$ cat src/rtl/cpu_bus_pkg.sv
// Shared definitions for the CPU-to-accelerator bus interface: page map
// helpers (functions of the SRAM bank count), CTRL page register offsets,
// command bits and the control FSM state encoding.
package cpu_bus_pkg;

  typedef enum logic [1:0] {
    ST_IDLE = 2'd0,
    ST_RUN  = 2'd1,
    ST_SCAN = 2'd2,
    ST_DONE = 2'd3
  } state_t;

  // CTRL page byte offsets
  localparam int CTRL_CMD    = 'h000;
  localparam int CTRL_STATUS = 'h004;
  localparam int CTRL_ARGMAX = 'h008;
  localparam int CTRL_MAXVAL = 'h00C;

  // CTRL_CMD write bits
  localparam int CMD_START_BIT = 0;
  localparam int CMD_CLEAR_BIT = 1;

  // Pages 0..n_sram-1 are weight banks; page n_sram+1 is deliberately a hole.
  function automatic int page_bias(input int n_sram);
    return n_sram;
  endfunction

  function automatic int page_image(input int n_sram);
    return n_sram + 2;
  endfunction

  function automatic int page_result(input int n_sram);
    return n_sram + 3;
  endfunction

  function automatic int page_ctrl(input int n_sram);
    return n_sram + 4;
  endfunction

endpackage

$ cat src/rtl/cpu_bus_if_result_argmax_scan.sv
// Sequential argmax over the result words, one word per cycle.
// Latency: start_scan loads word 0; scan_last asserts on the N_RESULT-th scan cycle.
// No backpressure: advances every cycle scan_en is high. argmax/maxval only
// update when a scan completes, so they hold the previous answer meanwhile.
// Ports: clk, rst_n, start_scan, scan_en, result (flattened) -> scan_last, argmax, maxval.
module result_argmax_scan #(
  parameter int N_RESULT = 46,
  parameter int DATA_W   = 32,
  parameter int IDX_W    = 6
) (
  input  logic                         clk,
  input  logic                         rst_n,
  input  logic                         start_scan,
  input  logic                         scan_en,
  input  logic [N_RESULT*DATA_W-1:0]   result,
  output logic                         scan_last,
  output logic [IDX_W-1:0]             argmax,
  output logic [DATA_W-1:0]            maxval
);

  logic [DATA_W-1:0] words [N_RESULT];
  for (genvar g = 0; g < N_RESULT; g++) begin : g_unpack
    assign words[g] = result[g*DATA_W +: DATA_W];
  end

  logic [IDX_W-1:0]  idx_q;
  logic [IDX_W-1:0]  cur_arg_q;
  logic [DATA_W-1:0] cur_max_q;
  logic [DATA_W-1:0] cur_word;
  logic              better;

  assign cur_word  = words[idx_q];
  // Strict compare keeps the lowest index on ties.
  assign better    = $signed(cur_word) > $signed(cur_max_q);
  assign scan_last = scan_en && (idx_q == IDX_W'(N_RESULT - 1));

  always_ff @(posedge clk or negedge rst_n) begin
    if (!rst_n) begin
      idx_q     <= '0;
      cur_arg_q <= '0;
      cur_max_q <= '0;
      argmax    <= '0;
      maxval    <= '0;
    end else if (start_scan) begin
      idx_q     <= '0;
      cur_arg_q <= '0;
      cur_max_q <= words[0];
    end else if (scan_en) begin
      if (!scan_last) begin
        idx_q <= idx_q + IDX_W'(1);
      end
      if (better) begin
        cur_max_q <= cur_word;
        cur_arg_q <= idx_q;
      end
      // Publish including the final word's comparison.
      if (scan_last) begin
        argmax <= better ? idx_q    : cur_arg_q;
        maxval <= better ? cur_word : cur_max_q;
      end
    end
  end

endmodule

$ cat src/rtl/cpu_bus_if.sv
// CPU-to-accelerator bus interface: page decode to SRAM/bias/image selects,
// registered result/CTRL read mux, start/done FSM with argmax scanner.
// Latency: selects/write path and read data are registered (1 cycle).
// No backpressure: every CPU strobe is serviced in one cycle, reads always answer.
// Ports: CLK, RESET_X; CPU_WR/RD/ADR/WDATA -> CPU_RDATA/RVALID;
// SRAM_SEL, BIAS_SEL, IMAGE_SEL, SRAM_BIAS_IMG_WR, SRAM_WADR, SRAM_DATA;
// RESULT in; CORE_START out, CORE_DONE in.
module cpu_bus_if
  import cpu_bus_pkg::*;
#(
  parameter int N_SRAM   = 46,
  parameter int N_RESULT = 46,
  parameter int DATA_W   = 32,
  parameter int ADR_W    = 18,
  parameter int PAGE_W   = 12
) (
  input  logic                        CLK,
  input  logic                        RESET_X,
  input  logic                        CPU_WR,
  input  logic                        CPU_RD,
  input  logic [ADR_W-1:0]            CPU_ADR,
  input  logic [DATA_W-1:0]           CPU_WDATA,
  output logic [DATA_W-1:0]           CPU_RDATA,
  output logic                        CPU_RVALID,
  output logic [N_SRAM-1:0]           SRAM_SEL,
  output logic                        BIAS_SEL,
  output logic                        IMAGE_SEL,
  output logic                        SRAM_BIAS_IMG_WR,
  output logic [PAGE_W-3:0]           SRAM_WADR,
  output logic [DATA_W-1:0]           SRAM_DATA,
  input  logic [N_RESULT*DATA_W-1:0]  RESULT,
  output logic                        CORE_START,
  input  logic                        CORE_DONE
);

  localparam int PG_W  = ADR_W - PAGE_W;
  localparam int WA_W  = PAGE_W - 2;
  localparam int IDX_W = (N_RESULT > 1) ? $clog2(N_RESULT) : 1;

  localparam logic [PG_W-1:0] PG_BIAS   = PG_W'(page_bias(N_SRAM));
  localparam logic [PG_W-1:0] PG_IMAGE  = PG_W'(page_image(N_SRAM));
  localparam logic [PG_W-1:0] PG_RESULT = PG_W'(page_result(N_SRAM));
  localparam logic [PG_W-1:0] PG_CTRL   = PG_W'(page_ctrl(N_SRAM));

  logic [PG_W-1:0]   page;
  logic [PAGE_W-1:0] off;
  logic [WA_W-1:0]   word_off;

  assign page     = CPU_ADR[ADR_W-1:PAGE_W];
  assign off      = CPU_ADR[PAGE_W-1:0];
  assign word_off = CPU_ADR[PAGE_W-1:2];

  // ---------------- address decode ----------------
  logic [N_SRAM-1:0] sram_sel_d;
  logic              is_sram, is_bias, is_image;

  always_comb begin
    sram_sel_d = '0;
    for (int i = 0; i < N_SRAM; i++) begin
      if (page == PG_W'(i)) sram_sel_d[i] = 1'b1;
    end
  end

  assign is_sram  = (page < PG_W'(N_SRAM));
  assign is_bias  = (page == PG_BIAS);
  assign is_image = (page == PG_IMAGE);

  logic cmd_wr, start_req, clear_req;
  assign cmd_wr    = CPU_WR && (page == PG_CTRL) && (off == PAGE_W'(CTRL_CMD));
  assign start_req = cmd_wr && CPU_WDATA[CMD_START_BIT];
  assign clear_req = cmd_wr && CPU_WDATA[CMD_CLEAR_BIT];

  // ---------------- control FSM ----------------
  state_t            state_q, state_d;
  logic              core_start_d;
  logic              start_scan;
  logic              scan_en;
  logic              scan_last;
  logic [IDX_W-1:0]  argmax;
  logic [DATA_W-1:0] maxval;

  assign scan_en = (state_q == ST_SCAN);

  always_comb begin
    state_d      = state_q;
    core_start_d = 1'b0;
    start_scan   = 1'b0;
    case (state_q)
      ST_IDLE: begin
        if (start_req) begin
          state_d      = ST_RUN;
          core_start_d = 1'b1;
        end
      end
      ST_RUN: begin
        if (CORE_DONE) begin
          state_d    = ST_SCAN;
          start_scan = 1'b1;
        end
      end
      ST_SCAN: begin
        if (scan_last) state_d = ST_DONE;
      end
      ST_DONE: begin
        // START takes priority when both bits are written together.
        if (start_req) begin
          state_d      = ST_RUN;
          core_start_d = 1'b1;
        end else if (clear_req) begin
          state_d = ST_IDLE;
        end
      end
      default: state_d = ST_IDLE;
    endcase
  end

  result_argmax_scan #(
    .N_RESULT (N_RESULT),
    .DATA_W   (DATA_W),
    .IDX_W    (IDX_W)
  ) u_scan (
    .clk        (CLK),
    .rst_n      (RESET_X),
    .start_scan (start_scan),
    .scan_en    (scan_en),
    .result     (RESULT),
    .scan_last  (scan_last),
    .argmax     (argmax),
    .maxval     (maxval)
  );

  // ---------------- read mux ----------------
  logic [DATA_W-1:0] res_word [N_RESULT];
  for (genvar g = 0; g < N_RESULT; g++) begin : g_res
    assign res_word[g] = RESULT[g*DATA_W +: DATA_W];
  end

  logic [DATA_W-1:0] status;
  logic [DATA_W-1:0] rdata_d;

  assign status = {{(DATA_W-4){1'b0}}, 2'(state_q), (state_q == ST_DONE),
                   (state_q == ST_RUN) || (state_q == ST_SCAN)};

  always_comb begin
    rdata_d = '0;
    if (page == PG_RESULT) begin
      if (word_off < WA_W'(N_RESULT)) rdata_d = res_word[word_off[IDX_W-1:0]];
    end else if (page == PG_CTRL) begin
      if (off == PAGE_W'(CTRL_STATUS))      rdata_d = status;
      else if (off == PAGE_W'(CTRL_ARGMAX)) rdata_d = {{(DATA_W-IDX_W){1'b0}}, argmax};
      else if (off == PAGE_W'(CTRL_MAXVAL)) rdata_d = maxval;
    end
  end

  // ---------------- output registers ----------------
  always_ff @(posedge CLK or negedge RESET_X) begin
    if (!RESET_X) begin
      state_q          <= ST_IDLE;
      CORE_START       <= 1'b0;
      CPU_RDATA        <= '0;
      CPU_RVALID       <= 1'b0;
      SRAM_SEL         <= '0;
      BIAS_SEL         <= 1'b0;
      IMAGE_SEL        <= 1'b0;
      SRAM_BIAS_IMG_WR <= 1'b0;
      SRAM_WADR        <= '0;
      SRAM_DATA        <= '0;
    end else begin
      state_q          <= state_d;
      CORE_START       <= core_start_d;
      CPU_RVALID       <= CPU_RD;
      if (CPU_RD) CPU_RDATA <= rdata_d;
      SRAM_SEL         <= sram_sel_d;
      BIAS_SEL         <= is_bias;
      IMAGE_SEL        <= is_image;
      SRAM_BIAS_IMG_WR <= CPU_WR && (is_sram || is_bias || is_image);
      SRAM_WADR        <= word_off;
      SRAM_DATA        <= CPU_WDATA;
    end
  end

endmodule
$ cat config.mk
export PLATFORM = asap7
export DESIGN_NAME = cpu_bus_if
export DESIGN_NICKNAME = d
export VERILOG_FILES = /design/src/rtl/cpu_bus_pkg.sv /design/src/rtl/cpu_bus_if_result_argmax_scan.sv /design/src/rtl/cpu_bus_if.sv
export SDC_FILE = /design/constraint.sdc
export NUM_CORES = 2
export LEC_CHECK = 0
export BUFFER_PORTS_ARGS = -buffer_cell BUFx2_ASAP7_75t_R
export CAP_MARGIN = 40
export CORE_AREA = 2 2 54.9 55.1
export CORNER = BC
export CTS_BUF_LIST = BUFx4_ASAP7_75t_R
export CTS_CLUSTER_DIAMETER = 40
export DETAILED_ROUTE_END_ITERATION = 8
export DIE_AREA = 0 0 56.9 57.1
export HOLD_SLACK_MARGIN = 5.0
export PLACE_DENSITY_LB_ADDON = 0.1
export SLEW_MARGIN = 5
export SYNTH_ARGS = -nofsm -noshare
export SYNTH_HDL_FRONTEND = slang
export SYNTH_SLANG_ARGS = --single-unit
$ cat constraint.sdc
# times in ps, capacitances in fF
create_clock -name CLK -period 686 [get_ports CLK]
set_clock_uncertainty 20 [all_clocks]
set_input_delay 137.2 -clock CLK [delete_from_list [all_inputs] [get_ports CLK]]
set_output_delay 137.2 -clock CLK [all_outputs]
set_load 2 [all_outputs]
$ cat asap7_excerpts/config.mk
# Some lines of asap7/config.mk
# A value set with ?= is a default, which the design's own settings replace.
export DONT_USE_CELLS          = *x1p*_ASAP7* *xp*_ASAP7*
export DONT_USE_CELLS          += SDF* ICG*
export IO_PLACER_H             ?= M4
export IO_PLACER_V             ?= M5
export MIN_ROUTING_LAYER       ?= M2
export MIN_CLK_ROUTING_LAYER   ?= M4
export MAX_ROUTING_LAYER       ?= M7
$ cat asap7_excerpts/tech.lef
# Some lines of asap7/lef/asap7_tech_1x_201209.lef
LAYER M1
  TYPE ROUTING ;
  DIRECTION VERTICAL ;
  PITCH 0.036 ;
  WIDTH 0.018 ;
END M1
LAYER M2
  TYPE ROUTING ;
  DIRECTION HORIZONTAL ;
  WIDTH 0.018 ;
  PITCH 0.045 0.036 ;
END M2
LAYER M3
  TYPE ROUTING ;
  DIRECTION VERTICAL ;
  PITCH 0.036 ;
  WIDTH 0.018 ;
END M3
LAYER M4
  TYPE ROUTING ;
  DIRECTION HORIZONTAL ;
  PITCH 0.048 ;
  WIDTH 0.024 ;
END M4
LAYER M5
  TYPE ROUTING ;
  DIRECTION VERTICAL ;
  PITCH 0.048 ;
  WIDTH 0.024 ;
END M5
LAYER M6
  TYPE ROUTING ;
  DIRECTION HORIZONTAL ;
  PITCH 0.064 ;
  WIDTH 0.032 ;
END M6
LAYER M7
  TYPE ROUTING ;
  DIRECTION VERTICAL ;
  PITCH 0.064 ;
  WIDTH 0.032 ;
  TYPE ROUTING ;
  DIRECTION VERTICAL ;
END M7
# Some lines of asap7/lef/asap7sc7p5t_28_R_1x_220121a.lef
SITE asap7sc7p5t
  CLASS CORE ;
  SIZE 0.054 BY 0.270 ;
END asap7sc7p5t
$ cat asap7_excerpts/setRC.tcl
# Some lines of asap7/setRC.tcl
# kohm/um and fF/um, for estimates until the routed wires are extracted.
set_layer_rc -layer M2 -resistance 4.62311E-02 -capacitance 1.84542E-01
set_layer_rc -layer M3 -resistance 3.63251E-02 -capacitance 1.53955E-01
set_layer_rc -layer M4 -resistance 2.03083E-02 -capacitance 1.89434E-01
set_layer_rc -layer M5 -resistance 1.93005E-02 -capacitance 1.71593E-01
set_layer_rc -layer M6 -resistance 1.18619E-02 -capacitance 1.76146E-01
set_layer_rc -layer M7 -resistance 1.25311E-02 -capacitance 1.47030E-01
set_wire_rc -signal -resistance 3.23151E-02 -capacitance 1.73323E-01
set_wire_rc -clock -resistance 5.13971E-02 -capacitance 1.44549E-01
$ cat asap7_excerpts/cells.lib
/* Excerpt of the cell library that the flow read, with its values unchanged. It holds, for a
   selection of cell families, the type with the most instances after synthesis. It also covers part
   of the worst setup path after layout. Delay tables are given for some arcs of that path, cut to
   the rows and columns near its slews and loads. Of an arc's conditions, only those that set its
   delay on the path are kept. Further tables are examples, with their first few index points only.
   All files have the units and conditions of the first. Other cells, attributes and tables are
   omitted. */
/* asap7/lib/NLDM/asap7sc7p5t_AO_RVT_FF_nldm_211120.lib.gz */
library (asap7sc7p5t_AO_RVT_FF_nldm_211120) {
  delay_model : table_lookup;
  capacitive_load_unit (1,ff);
  leakage_power_unit : "1pW";
  time_unit : "1ps";
  voltage_unit : "1V";
  nom_temperature : 0;
  nom_voltage : 0.77;
  operating_conditions (PVT_0P77V_0C) {
    process : 1;
    temperature : 0;
    voltage : 0.77;
  }
  lu_table_template (delay_template_7x7_x1) {
    variable_1 : input_net_transition;
    variable_2 : total_output_net_capacitance;
  }
  cell (AO21x1_ASAP7_75t_R) {
    area : 0.08748;
    leakage_power () {
      value : 82.0151;
    }
    pin (Y) {
      direction : output;
      function : "(A1 * A2) + (B)";
      max_capacitance : 46.08;
    }
    pin (A1) {
      direction : input;
      capacitance : 0.620008;
    }
    pin (A2) {
      direction : input;
      capacitance : 0.634173;
    }
    pin (B) {
      direction : input;
      capacitance : 0.634463;
    }
  }
  cell (AO221x2_ASAP7_75t_R) {
    area : 0.16038;
    pin (Y) {
      direction : output;
      function : "(A1 * A2) + (B1 * B2) + (C)";
      max_capacitance : 92.16;
      timing () {
        related_pin : "B2";
        timing_sense : positive_unate;
        timing_type : combinational;
        when : "(A1 * !A2 * B1 * !C)";
        cell_fall (delay_template_7x7_x1) {
          index_1 ("5, 10, 20");
          index_2 ("11.52, 23.04, 46.08");
          values ( \
            "39.8025, 53.9665, 81.0077", \
            "41.0448, 55.216, 82.247", \
            "43.868, 58.0465, 85.0931" \
          );
        }
      }
    }
    pin (A1) {
      direction : input;
      capacitance : 0.523944;
    }
    pin (A2) {
      direction : input;
      capacitance : 0.489429;
    }
    pin (B1) {
      direction : input;
      capacitance : 0.570629;
    }
    pin (B2) {
      direction : input;
      capacitance : 0.537131;
    }
    pin (C) {
      direction : input;
      capacitance : 0.533998;
    }
  }
}
/* asap7/lib/NLDM/asap7sc7p5t_INVBUF_RVT_FF_nldm_220122.lib.gz */
library (asap7sc7p5t_INVBUF_RVT_FF_nldm_211120) {
  lu_table_template (delay_template_7x7_x1) {
    variable_1 : input_net_transition;
    variable_2 : total_output_net_capacitance;
  }
  cell (BUFx2_ASAP7_75t_R) {
    area : 0.0729;
    leakage_power () {
      value : 86.9786;
    }
    pin (Y) {
      direction : output;
      function : "A";
      max_capacitance : 92.16;
    }
    pin (A) {
      direction : input;
      capacitance : 0.577042;
    }
  }
  cell (BUFx6f_ASAP7_75t_R) {
    area : 0.1458;
    pin (Y) {
      direction : output;
      function : "A";
      max_capacitance : 184.32;
      timing () {
        related_pin : "A";
        timing_sense : positive_unate;
        timing_type : combinational;
        cell_fall (delay_template_7x7_x1) {
          index_1 ("20, 40, 80");
          index_2 ("23.04, 46.08, 92.16");
          values ( \
            "25.6444, 34.9128, 53.1437", \
            "30.38, 39.6808, 57.9089", \
            "37.1106, 46.4456, 64.7215" \
          );
        }
      }
    }
    pin (A) {
      direction : input;
      capacitance : 1.33316;
    }
  }
  cell (INVx1_ASAP7_75t_R) {
    area : 0.04374;
    leakage_power () {
      value : 32.6162;
    }
    pin (Y) {
      direction : output;
      function : "!A";
      max_capacitance : 46.08;
    }
    pin (A) {
      direction : input;
      capacitance : 0.683716;
    }
  }
}
/* asap7/lib/NLDM/asap7sc7p5t_OA_RVT_FF_nldm_211120.lib.gz */
library (asap7sc7p5t_OA_RVT_FF_nldm_211120) {
  lu_table_template (delay_template_7x7_x1) {
    variable_1 : input_net_transition;
    variable_2 : total_output_net_capacitance;
  }
  power_lut_template (power_template_7x7_x1) {
    variable_1 : input_transition_time;
    variable_2 : total_output_net_capacitance;
  }
  cell (OA211x2_ASAP7_75t_R) {
    area : 0.11664;
    leakage_power () {
      value : 109.87;
    }
    pin (Y) {
      direction : output;
      function : "(A1 * B * C) + (A2 * B * C)";
      max_capacitance : 92.16;
      timing () {
        related_pin : "B";
        timing_sense : positive_unate;
        timing_type : combinational;
        when : "(A1 * A2 * C)";
        cell_fall (delay_template_7x7_x1) {
          index_1 ("5, 10");
          index_2 ("1.44, 2.88");
          values ( \
            "25.5709, 28.4498", \
            "27.1545, 30.0301" \
          );
        }
      }
      internal_power () {
        related_pin : "C";
        when : "(!A1 * A2 * B)";
        rise_power (power_template_7x7_x1) {
          index_1 ("5, 10");
          index_2 ("1.44, 2.88, 5.76");
          values ( \
            "0.241871, 0.248194, 0.257926", \
            "0.239628, 0.245737, 0.255553" \
          );
        }
      }
    }
    pin (A1) {
      direction : input;
      capacitance : 0.541166;
    }
    pin (A2) {
      direction : input;
      capacitance : 0.570419;
    }
    pin (B) {
      direction : input;
      capacitance : 0.437017;
    }
    pin (C) {
      direction : input;
      capacitance : 0.447261;
    }
  }
}
/* asap7/lib/NLDM/asap7sc7p5t_SIMPLE_RVT_FF_nldm_211120.lib.gz */
library (asap7sc7p5t_SIMPLE_RVT_FF_nldm_250407) {
  lu_table_template (delay_template_7x7) {
    variable_1 : input_net_transition;
    variable_2 : total_output_net_capacitance;
  }
  cell (NAND2x1_ASAP7_75t_R) {
    area : 0.08748;
    cell_leakage_power : 73.0228;
    leakage_power () {
      value : 73.0228;
    }
    pin (Y) {
      direction : output;
      function : "(!A) + (!B)";
      max_capacitance : 46.08;
    }
    pin (A) {
      direction : input;
      capacitance : 1.07898;
    }
    pin (B) {
      direction : input;
      capacitance : 1.08055;
    }
  }
  cell (OR4x1_ASAP7_75t_R) {
    area : 0.10206;
    pin (Y) {
      direction : output;
      function : "(A) + (B) + (C) + (D)";
      max_capacitance : 46.08;
      timing () {
        related_pin : "B";
        timing_sense : positive_unate;
        timing_type : combinational;
        cell_fall (delay_template_7x7) {
          index_1 ("10, 20, 40");
          index_2 ("2.88, 5.76");
          values ( \
            "32.2623, 40.1823", \
            "34.3977, 42.3257", \
            "38.4304, 46.4657" \
          );
        }
      }
    }
    pin (A) {
      direction : input;
      capacitance : 0.65693;
    }
    pin (B) {
      direction : input;
      capacitance : 0.613645;
    }
    pin (C) {
      direction : input;
      capacitance : 0.612334;
    }
    pin (D) {
      direction : input;
      capacitance : 0.630443;
    }
  }
}
# == After elaboration in Yosys (flattened, before gate mapping) ==
# Cells that the tools add are included.
# word_totals
input_bits,1527
regBits,209
output_inout_bits,125
# op_classes
n_addsub,1
bitwise,3
reduce_logical,17
eq_ne,61
n_lt_le_gt_ge,5
muxes,77
# ops
cell,count
32-bit two-way mux,13
32-bit binary-select mux with 6-bit select,2
"6-bit == test, second input constant",19
"6-bit by 5-bit == test with 1-bit output, second input constant",16
1-bit two-way mux,50
"6-bit by 4-bit == test with 1-bit output, second input constant",8
6-bit two-way mux,6
32-bit greater-than comparator,1
"12-bit by 4-bit == test with 1-bit output, second input constant",2
"6-bit by 3-bit == test with 1-bit output, second input constant",4
"7-bit greater-or-equal comparator, second input constant",2
6-bit inverter with 7-bit output,2
"12-bit by 3-bit == test with 1-bit output, second input constant",1
"6-bit by 2-bit == test with 1-bit output, second input constant",2
12-bit zero test,1
"10-bit by 6-bit less-than comparator with 1-bit output, second input constant",1
2-bit two-way mux,5
"2-bit != test, second input constant",4
2-bit case mux with 4 select lines,1
"6-bit by 1-bit adder with 6-bit output, second input constant",1
"6-bit by 1-bit == test with 1-bit output, second input constant",1
1-bit logical AND,6
6-bit zero test,1
"6-bit less-than comparator, second input constant",1
other kinds (11),14

# == Longest topological paths before layout ==
# logic_depth
word_depth,8
ltp_mapped,20
depth_no_buf,13

# == Cells and area by module ==
# A second synthesis with hierarchy kept.
# hier_totals
hier_cells,5980
area_unflattened_um2,632.597
# modules_own_cells
module,cells_each,seq_area_each_um2,area_per_inst_um2,instances
result_argmax_scan,3233,31.085,328.371,1
cpu_bus_if,2747,48.143,304.226,1

# == Worst setup path after synthesis ==
# No wires, ideal clock.
# synth_path
path_kind,in2reg
from,in RESULT[1309]
to,reg u_scan.cur_max_q[0]
t_arrival_ps,463.8
setup_slack_ps,187.6
path_stages,15
path_cell_list,NAND2x1 OA211x2 OA33x2 OA33x2 AND2x2 AO221x1 OR4x1 OR3x1 OR4x1 OA22x2 AO221x1 BUFx6f NOR2x1 BUFx2 OA221x2
# synth_via
elab_chain_len,7
# synth_lines
item,line,text
from (decl),cpu_bus_if.sv:31,"input logic [N_RESULT*DATA_W-1:0] RESULT,"
32-bit binary-select mux with 6-bit select,cpu_bus_if_result_argmax_scan.sv:32,assign cur_word = words[idx_q];
32-bit two-way mux (not written as such) (2 in a row),cpu_bus_if_result_argmax_scan.sv:32,
32-bit greater-than comparator,cpu_bus_if_result_argmax_scan.sv:34,assign better = $signed(cur_word) > $signed(cur_max_q);
32-bit two-way mux (3 in a row),--,
to (signal assigned),cpu_bus_if_result_argmax_scan.sv:47,cur_max_q <= words[0];
to (signal assigned),cpu_bus_if_result_argmax_scan.sv:53,cur_max_q <= cur_word;
to (decl),cpu_bus_if_result_argmax_scan.sv:28,logic [DATA_W-1:0] cur_max_q;
# Every way passes these cells. The select of a mux whose other input is x is not followed.
# A chain may end at the register's enable or synchronous reset.

# == Worst setup path in the final report ==
# layout_path
from,reg u_scan.idx_q[1]
to,reg u_scan.maxval[25]
# layout_via
elab_chain_len,6
word_cells_on_any_way,9
cone_classes,order compare (1); eq/ne (1); mux (4); bitwise (1); reduce/logical (2)
# layout_lines
item,line,text
from (decl),cpu_bus_if_result_argmax_scan.sv:26,logic [IDX_W-1:0] idx_q;
from (signal assigned),cpu_bus_if_result_argmax_scan.sv:50,idx_q <= idx_q + IDX_W'(1);
6-bit inverter with 7-bit output (not written as such),cpu_bus_if_result_argmax_scan.sv:32,
32-bit binary-select mux with 6-bit select,cpu_bus_if_result_argmax_scan.sv:32,
32-bit two-way mux (not written as such) (2 in a row),cpu_bus_if_result_argmax_scan.sv:32,
32-bit greater-than comparator,cpu_bus_if_result_argmax_scan.sv:34,
32-bit two-way mux,--,
to (signal assigned),cpu_bus_if_result_argmax_scan.sv:59,maxval <= better ? cur_word : cur_max_q;
to (decl),cpu_bus_if_result_argmax_scan.sv:18,output logic [DATA_W-1:0] maxval
# Several ways; a longest one is shown, not always the timed one. The select of a mux whose other input is x is not followed.

# == Use of the excerpt's cells after synthesis ==
# synth_cells_by_type
lib_cell,count,area_um2
AO21x1,832,72.783
NAND2x1,762,66.660
OA211x2,713,83.164
BUFx2,628,45.781
INVx1,590,25.807
OR4x1,20,2.041
BUFx6f,6,0.875
other types (36),2674,348.506
all cells,6225,645.617

# == Worst setup path after layout, arc by arc ==
# Loads are pin plus wire capacitance. Wire resistance can move a delay away from a plain table lookup.
# layout_path_start
path_kind,reg2reg
launch_clock_arrival_ps,79.6
# layout_path_arcs
lib_cell,pins,edges,wire_delay_in_ps,input_slew_ps,load_fF,arc_delay_ps
DFFASRHQNx1,CLK->QN,rise->fall,0.0,13.6,6.85,61.7
BUFx24,A->Y,fall->fall,0.2,47.1,146.79,33.8
AND2x2,A->Y,fall->fall,34.8,126.6,25.42,61.7
BUFx6f,A->Y,fall->fall,7.1,79.0,30.48,32.0
AO33x2,B3->Y,fall->fall,26.8,88.3,1.34,53.0
OA31x2,A3->Y,fall->fall,0.1,12.4,2.83,20.7
AO211x2,A2->Y,fall->fall,0.5,14.5,0.74,17.8
AO221x1,A1->Y,fall->fall,0.1,6.6,1.85,24.4
OR4x1,B->Y,fall->fall,0.4,14.8,5.00,38.2
OR3x1,C->Y,fall->fall,1.6,33.7,2.35,29.2
OR4x1,A->Y,fall->fall,0.5,17.8,0.83,25.3
OA22x2,A2->Y,fall->fall,0.1,10.7,0.69,17.9
AO221x2,B2->Y,fall->fall,0.1,6.7,16.33,45.2
BUFx3,A->Y,fall->fall,2.4,50.2,28.04,36.8
OR3x1,B->Y,fall->fall,17.6,76.5,0.50,30.1
OA211x2,B->Y,fall->fall,0.0,8.7,0.69,25.2
# layout_capture
t_arrival_ps,725.0
required_ps,739.7
setup_slack_ps,14.7

==> results.ini <==
[drt]
drt_pre_antenna_iters = 4
drcViolationCount = 0
m2_length_mm = 17.3
dr_total_vias = 76930
postRouteAntennaNets = 0
wl_m3_mm = 19.3
totalWireLength_mm = 49.7
m4_length_mm = 9.13
post_drt_wl_per_cell_um = 6.01
viasPerCell = 9.29
drt_iter0_markers = 2358

[synth]
ys_seq_elements = 209
netlist_top_cells_area = OA211x2, DFFASRHQNx1, AO21x1, NAND2x1, AND2x2
ys_warn_count = 1
yosysMostFrequentCell = AO21x1
netlist_top_cells_count = AO21x1, NAND2x1, OA211x2
synth_cells = 6225
avgSynthCellArea_um2 = 0.104
yosysTopAreaCellShare = 0.129
yosysSeqAreaShare = 0.123
synth.cell_area_um2 = 646
synthArstFlopShare = 1.00
yosysTopAreaCell = OA211x2
ys_types = 43
synth_ff_type = DFFASRHQNx1

[hold_path]
min_from = CPU_RDATA[18]
hold_path.class = reg -> reg

[clock_tree]
clock-root-buffer = BUFx4
clock_sinks = 209
cts_buffer_depth = 3
cts_buffers = 41
path_clk_slew_ps = 14
h-tree-depth = 2
cts_tree = built
clock_latency_ps = 81

[grt]
first_global_vias = 63443
grt_util_all_layers = 0.173
overflow = 0
grt_pass1_wl_mm = 61.7
grt_start_max_net_pins = 150

[place]
gp_congestion = 0.638
io_buffer_count = 1651
dp_hpwl_mm = 39.9

[power]
p_seq_frac = 0.077
power_density_nw_per_um2 = 9650
internal_power_w = 0.00354
p_leak_nw = 463
switchingPower_w = 0.00393
switching_share = 0.526
clkPwrFrac = 0.051
comb_power_share = 0.872
ir_drop_v = 0.00681

[critical_path]
reg2reg_from = u_scan.idx_q[1]
critPathKind = reg -> reg
arrival_ps = 725
crit_fanout = 149
cp-start-kind = flop
critical_path_required_ps = 740
r2r_slack_ps = 15
endpoint_kind = flop
crit_start = u_scan.idx_q[1]

[die]
die_w_um = 56.9
rows = 196
initial_core_util = 0.231
coreArea_um2 = 2790
fp.dieH_um = 57.1
die_area_um2 = 3250
ios = 1652

[timing]
rsz0062_at_grt = no
setup_tns_ps = 0
setup_viol = 0
period_minus_slack_ps = 671
tightest_slew_ps = 295
drv_slew = 0
holdWs_ps = 19.2
fmax_ghz = 1.49
finalHoldViolCount = 0
fin_crit_sh = 0.979
slew_headroom = 0.0767

[cells_and_area]
synthToLayoutAreaGrowth_pct = 19.9
drive_above_1_share = 0.494
num-nets-final = 9197
antenna_cells = 0
fill_cells = 14543

[status]
outcome = finished, final reports clean

[run]
cap_violations = 0

## worst max-delay path, cell delays in order, from the launching register on
cell and delay [ps]:
DFFASRHQNx1 62, BUFx24 34, AND2x2 62, BUFx6f 32
AO33x2 53, OA31x2 21, AO211x2 18, AO221x1 24
OR4x1 38, OR3x1 29, OR4x1 25, OA22x2 18
AO221x2 45, BUFx3 37, OR3x1 30, OA211x2 25
## routing by layer
metal	global-route usage	share of wire
M7	0	0.00012
M6	0.00339	0.0022
M5	0.0789	0.077
M4	0.143	0.18
M3	0.286	0.39
M2	0.354	0.35
## cell usage in the layout (no fill, tap or decap), types with 41 or more instances in the layout
cell,count
AO221x1,213
AO211x2,49
OR3x1,296
OR2x2,218
AO222x2,42
AND2x2,567
BUFx4,51
AOI211x1,41
OAI21x1,104
AOI21x1,89
OA211x2,713
DFFASRHQNx1,209
NAND2x1,759
BUFx2,1646
AO32x1,61
OA21x2,109
BUFx3,132
AND3x1,311
AO33x2,51
TIEHIx1,209
BUFx6f,74
AO21x1,832
NOR2x1,73
INVx1,583
## power by group through the flow
stage	Clock, W	Combinational, W	Sequential (W)
2_1_floorplan	0	0.00494	0.000547
3_3_place_gp	0	0.00635	0.000580
3_5_place_dp	0	0.00636	0.000581
4_1_cts	0.000392	0.00637	0.000572
5_1_grt	0.000409	0.00665	0.000577
6_report	0.000383	0.00651	0.000573
## per-stage QoR
| step | total power [W] | area, um2 | worst slack (ps) | std cells | utilization |
|---|---|---|---|---|---|
| global placement | 0.00693 | 766 | 56.6 | 8206 | 0.274 |
| detailed placement | 0.00694 | 767 | 54.2 | 8209 | 0.274 |
| finish | 0.00747 | 774 | 14.7 | 8279 | 0.277 |
| global route | 0.00764 | 774 | 0.875 | 8279 | 0.277 |
| CTS | 0.00733 | 772 | 49.2 | 8271 | 0.276 |
| floorplan | 0.00549 | 655 | 188 | 6433 | - |
## repair_timing
item,CTS,global route
setup buffers,0,3
gates resized for setup,0,1
hold buffers,0,0
endpoints found under the setup margin,0,5
## flip-flops by register name (all words and copies together), names as in the netlist, 2 cells and up
signal            flops
SRAM_SEL             46
u_scan.argmax         6
state_q               2
u_scan.cur_max_q     32
u_scan.maxval        32
u_scan.idx_q          6
u_scan.cur_arg_q      6
SRAM_DATA            32
CPU_RDATA            32
SRAM_WADR            10
## cell families after synthesis
logic type               share of synthesized area
AO/OA/AOI/OAI                                0.439
AND/OR/NAND/NOR                              0.317
buffers and inverters                        0.117
flip-flops                                   0.123
XOR/XNOR                                   0.00298
adder cells (fa/ha/maj)                    0.00102
other                                    0.0000677
## final timing paths
path / endpoint / cells after the start
worst min register to register: CPU_RDATA[18] / 1
max in group asynchronous: u_scan.cur_max_q[18] / 3
worst min-delay path: CPU_RDATA[18] / 1
worst max register to register: u_scan.maxval[25] / 15
min in group asynchronous: SRAM_DATA[16] / 1
worst max-delay path: u_scan.maxval[25] / 15
## final cells by class
type | count | area [um2] | share of cell area
multi-input combinational | 4754 | 491 | 0.634
timing repair buffer | 1863 | 145 | 0.188
sequential | 209 | 79.2 | 0.102
inverter | 592 | 26.2 | 0.0338
tap | 590 | 17.2 | 0.0222
tie | 209 | 9.14 | 0.0118
clock buffer | 51 | 5.21 | 0.00672
clock inverter | 11 | 0.714 | 0.000923
No activity file was read; power rests on OpenSTA's default activity.
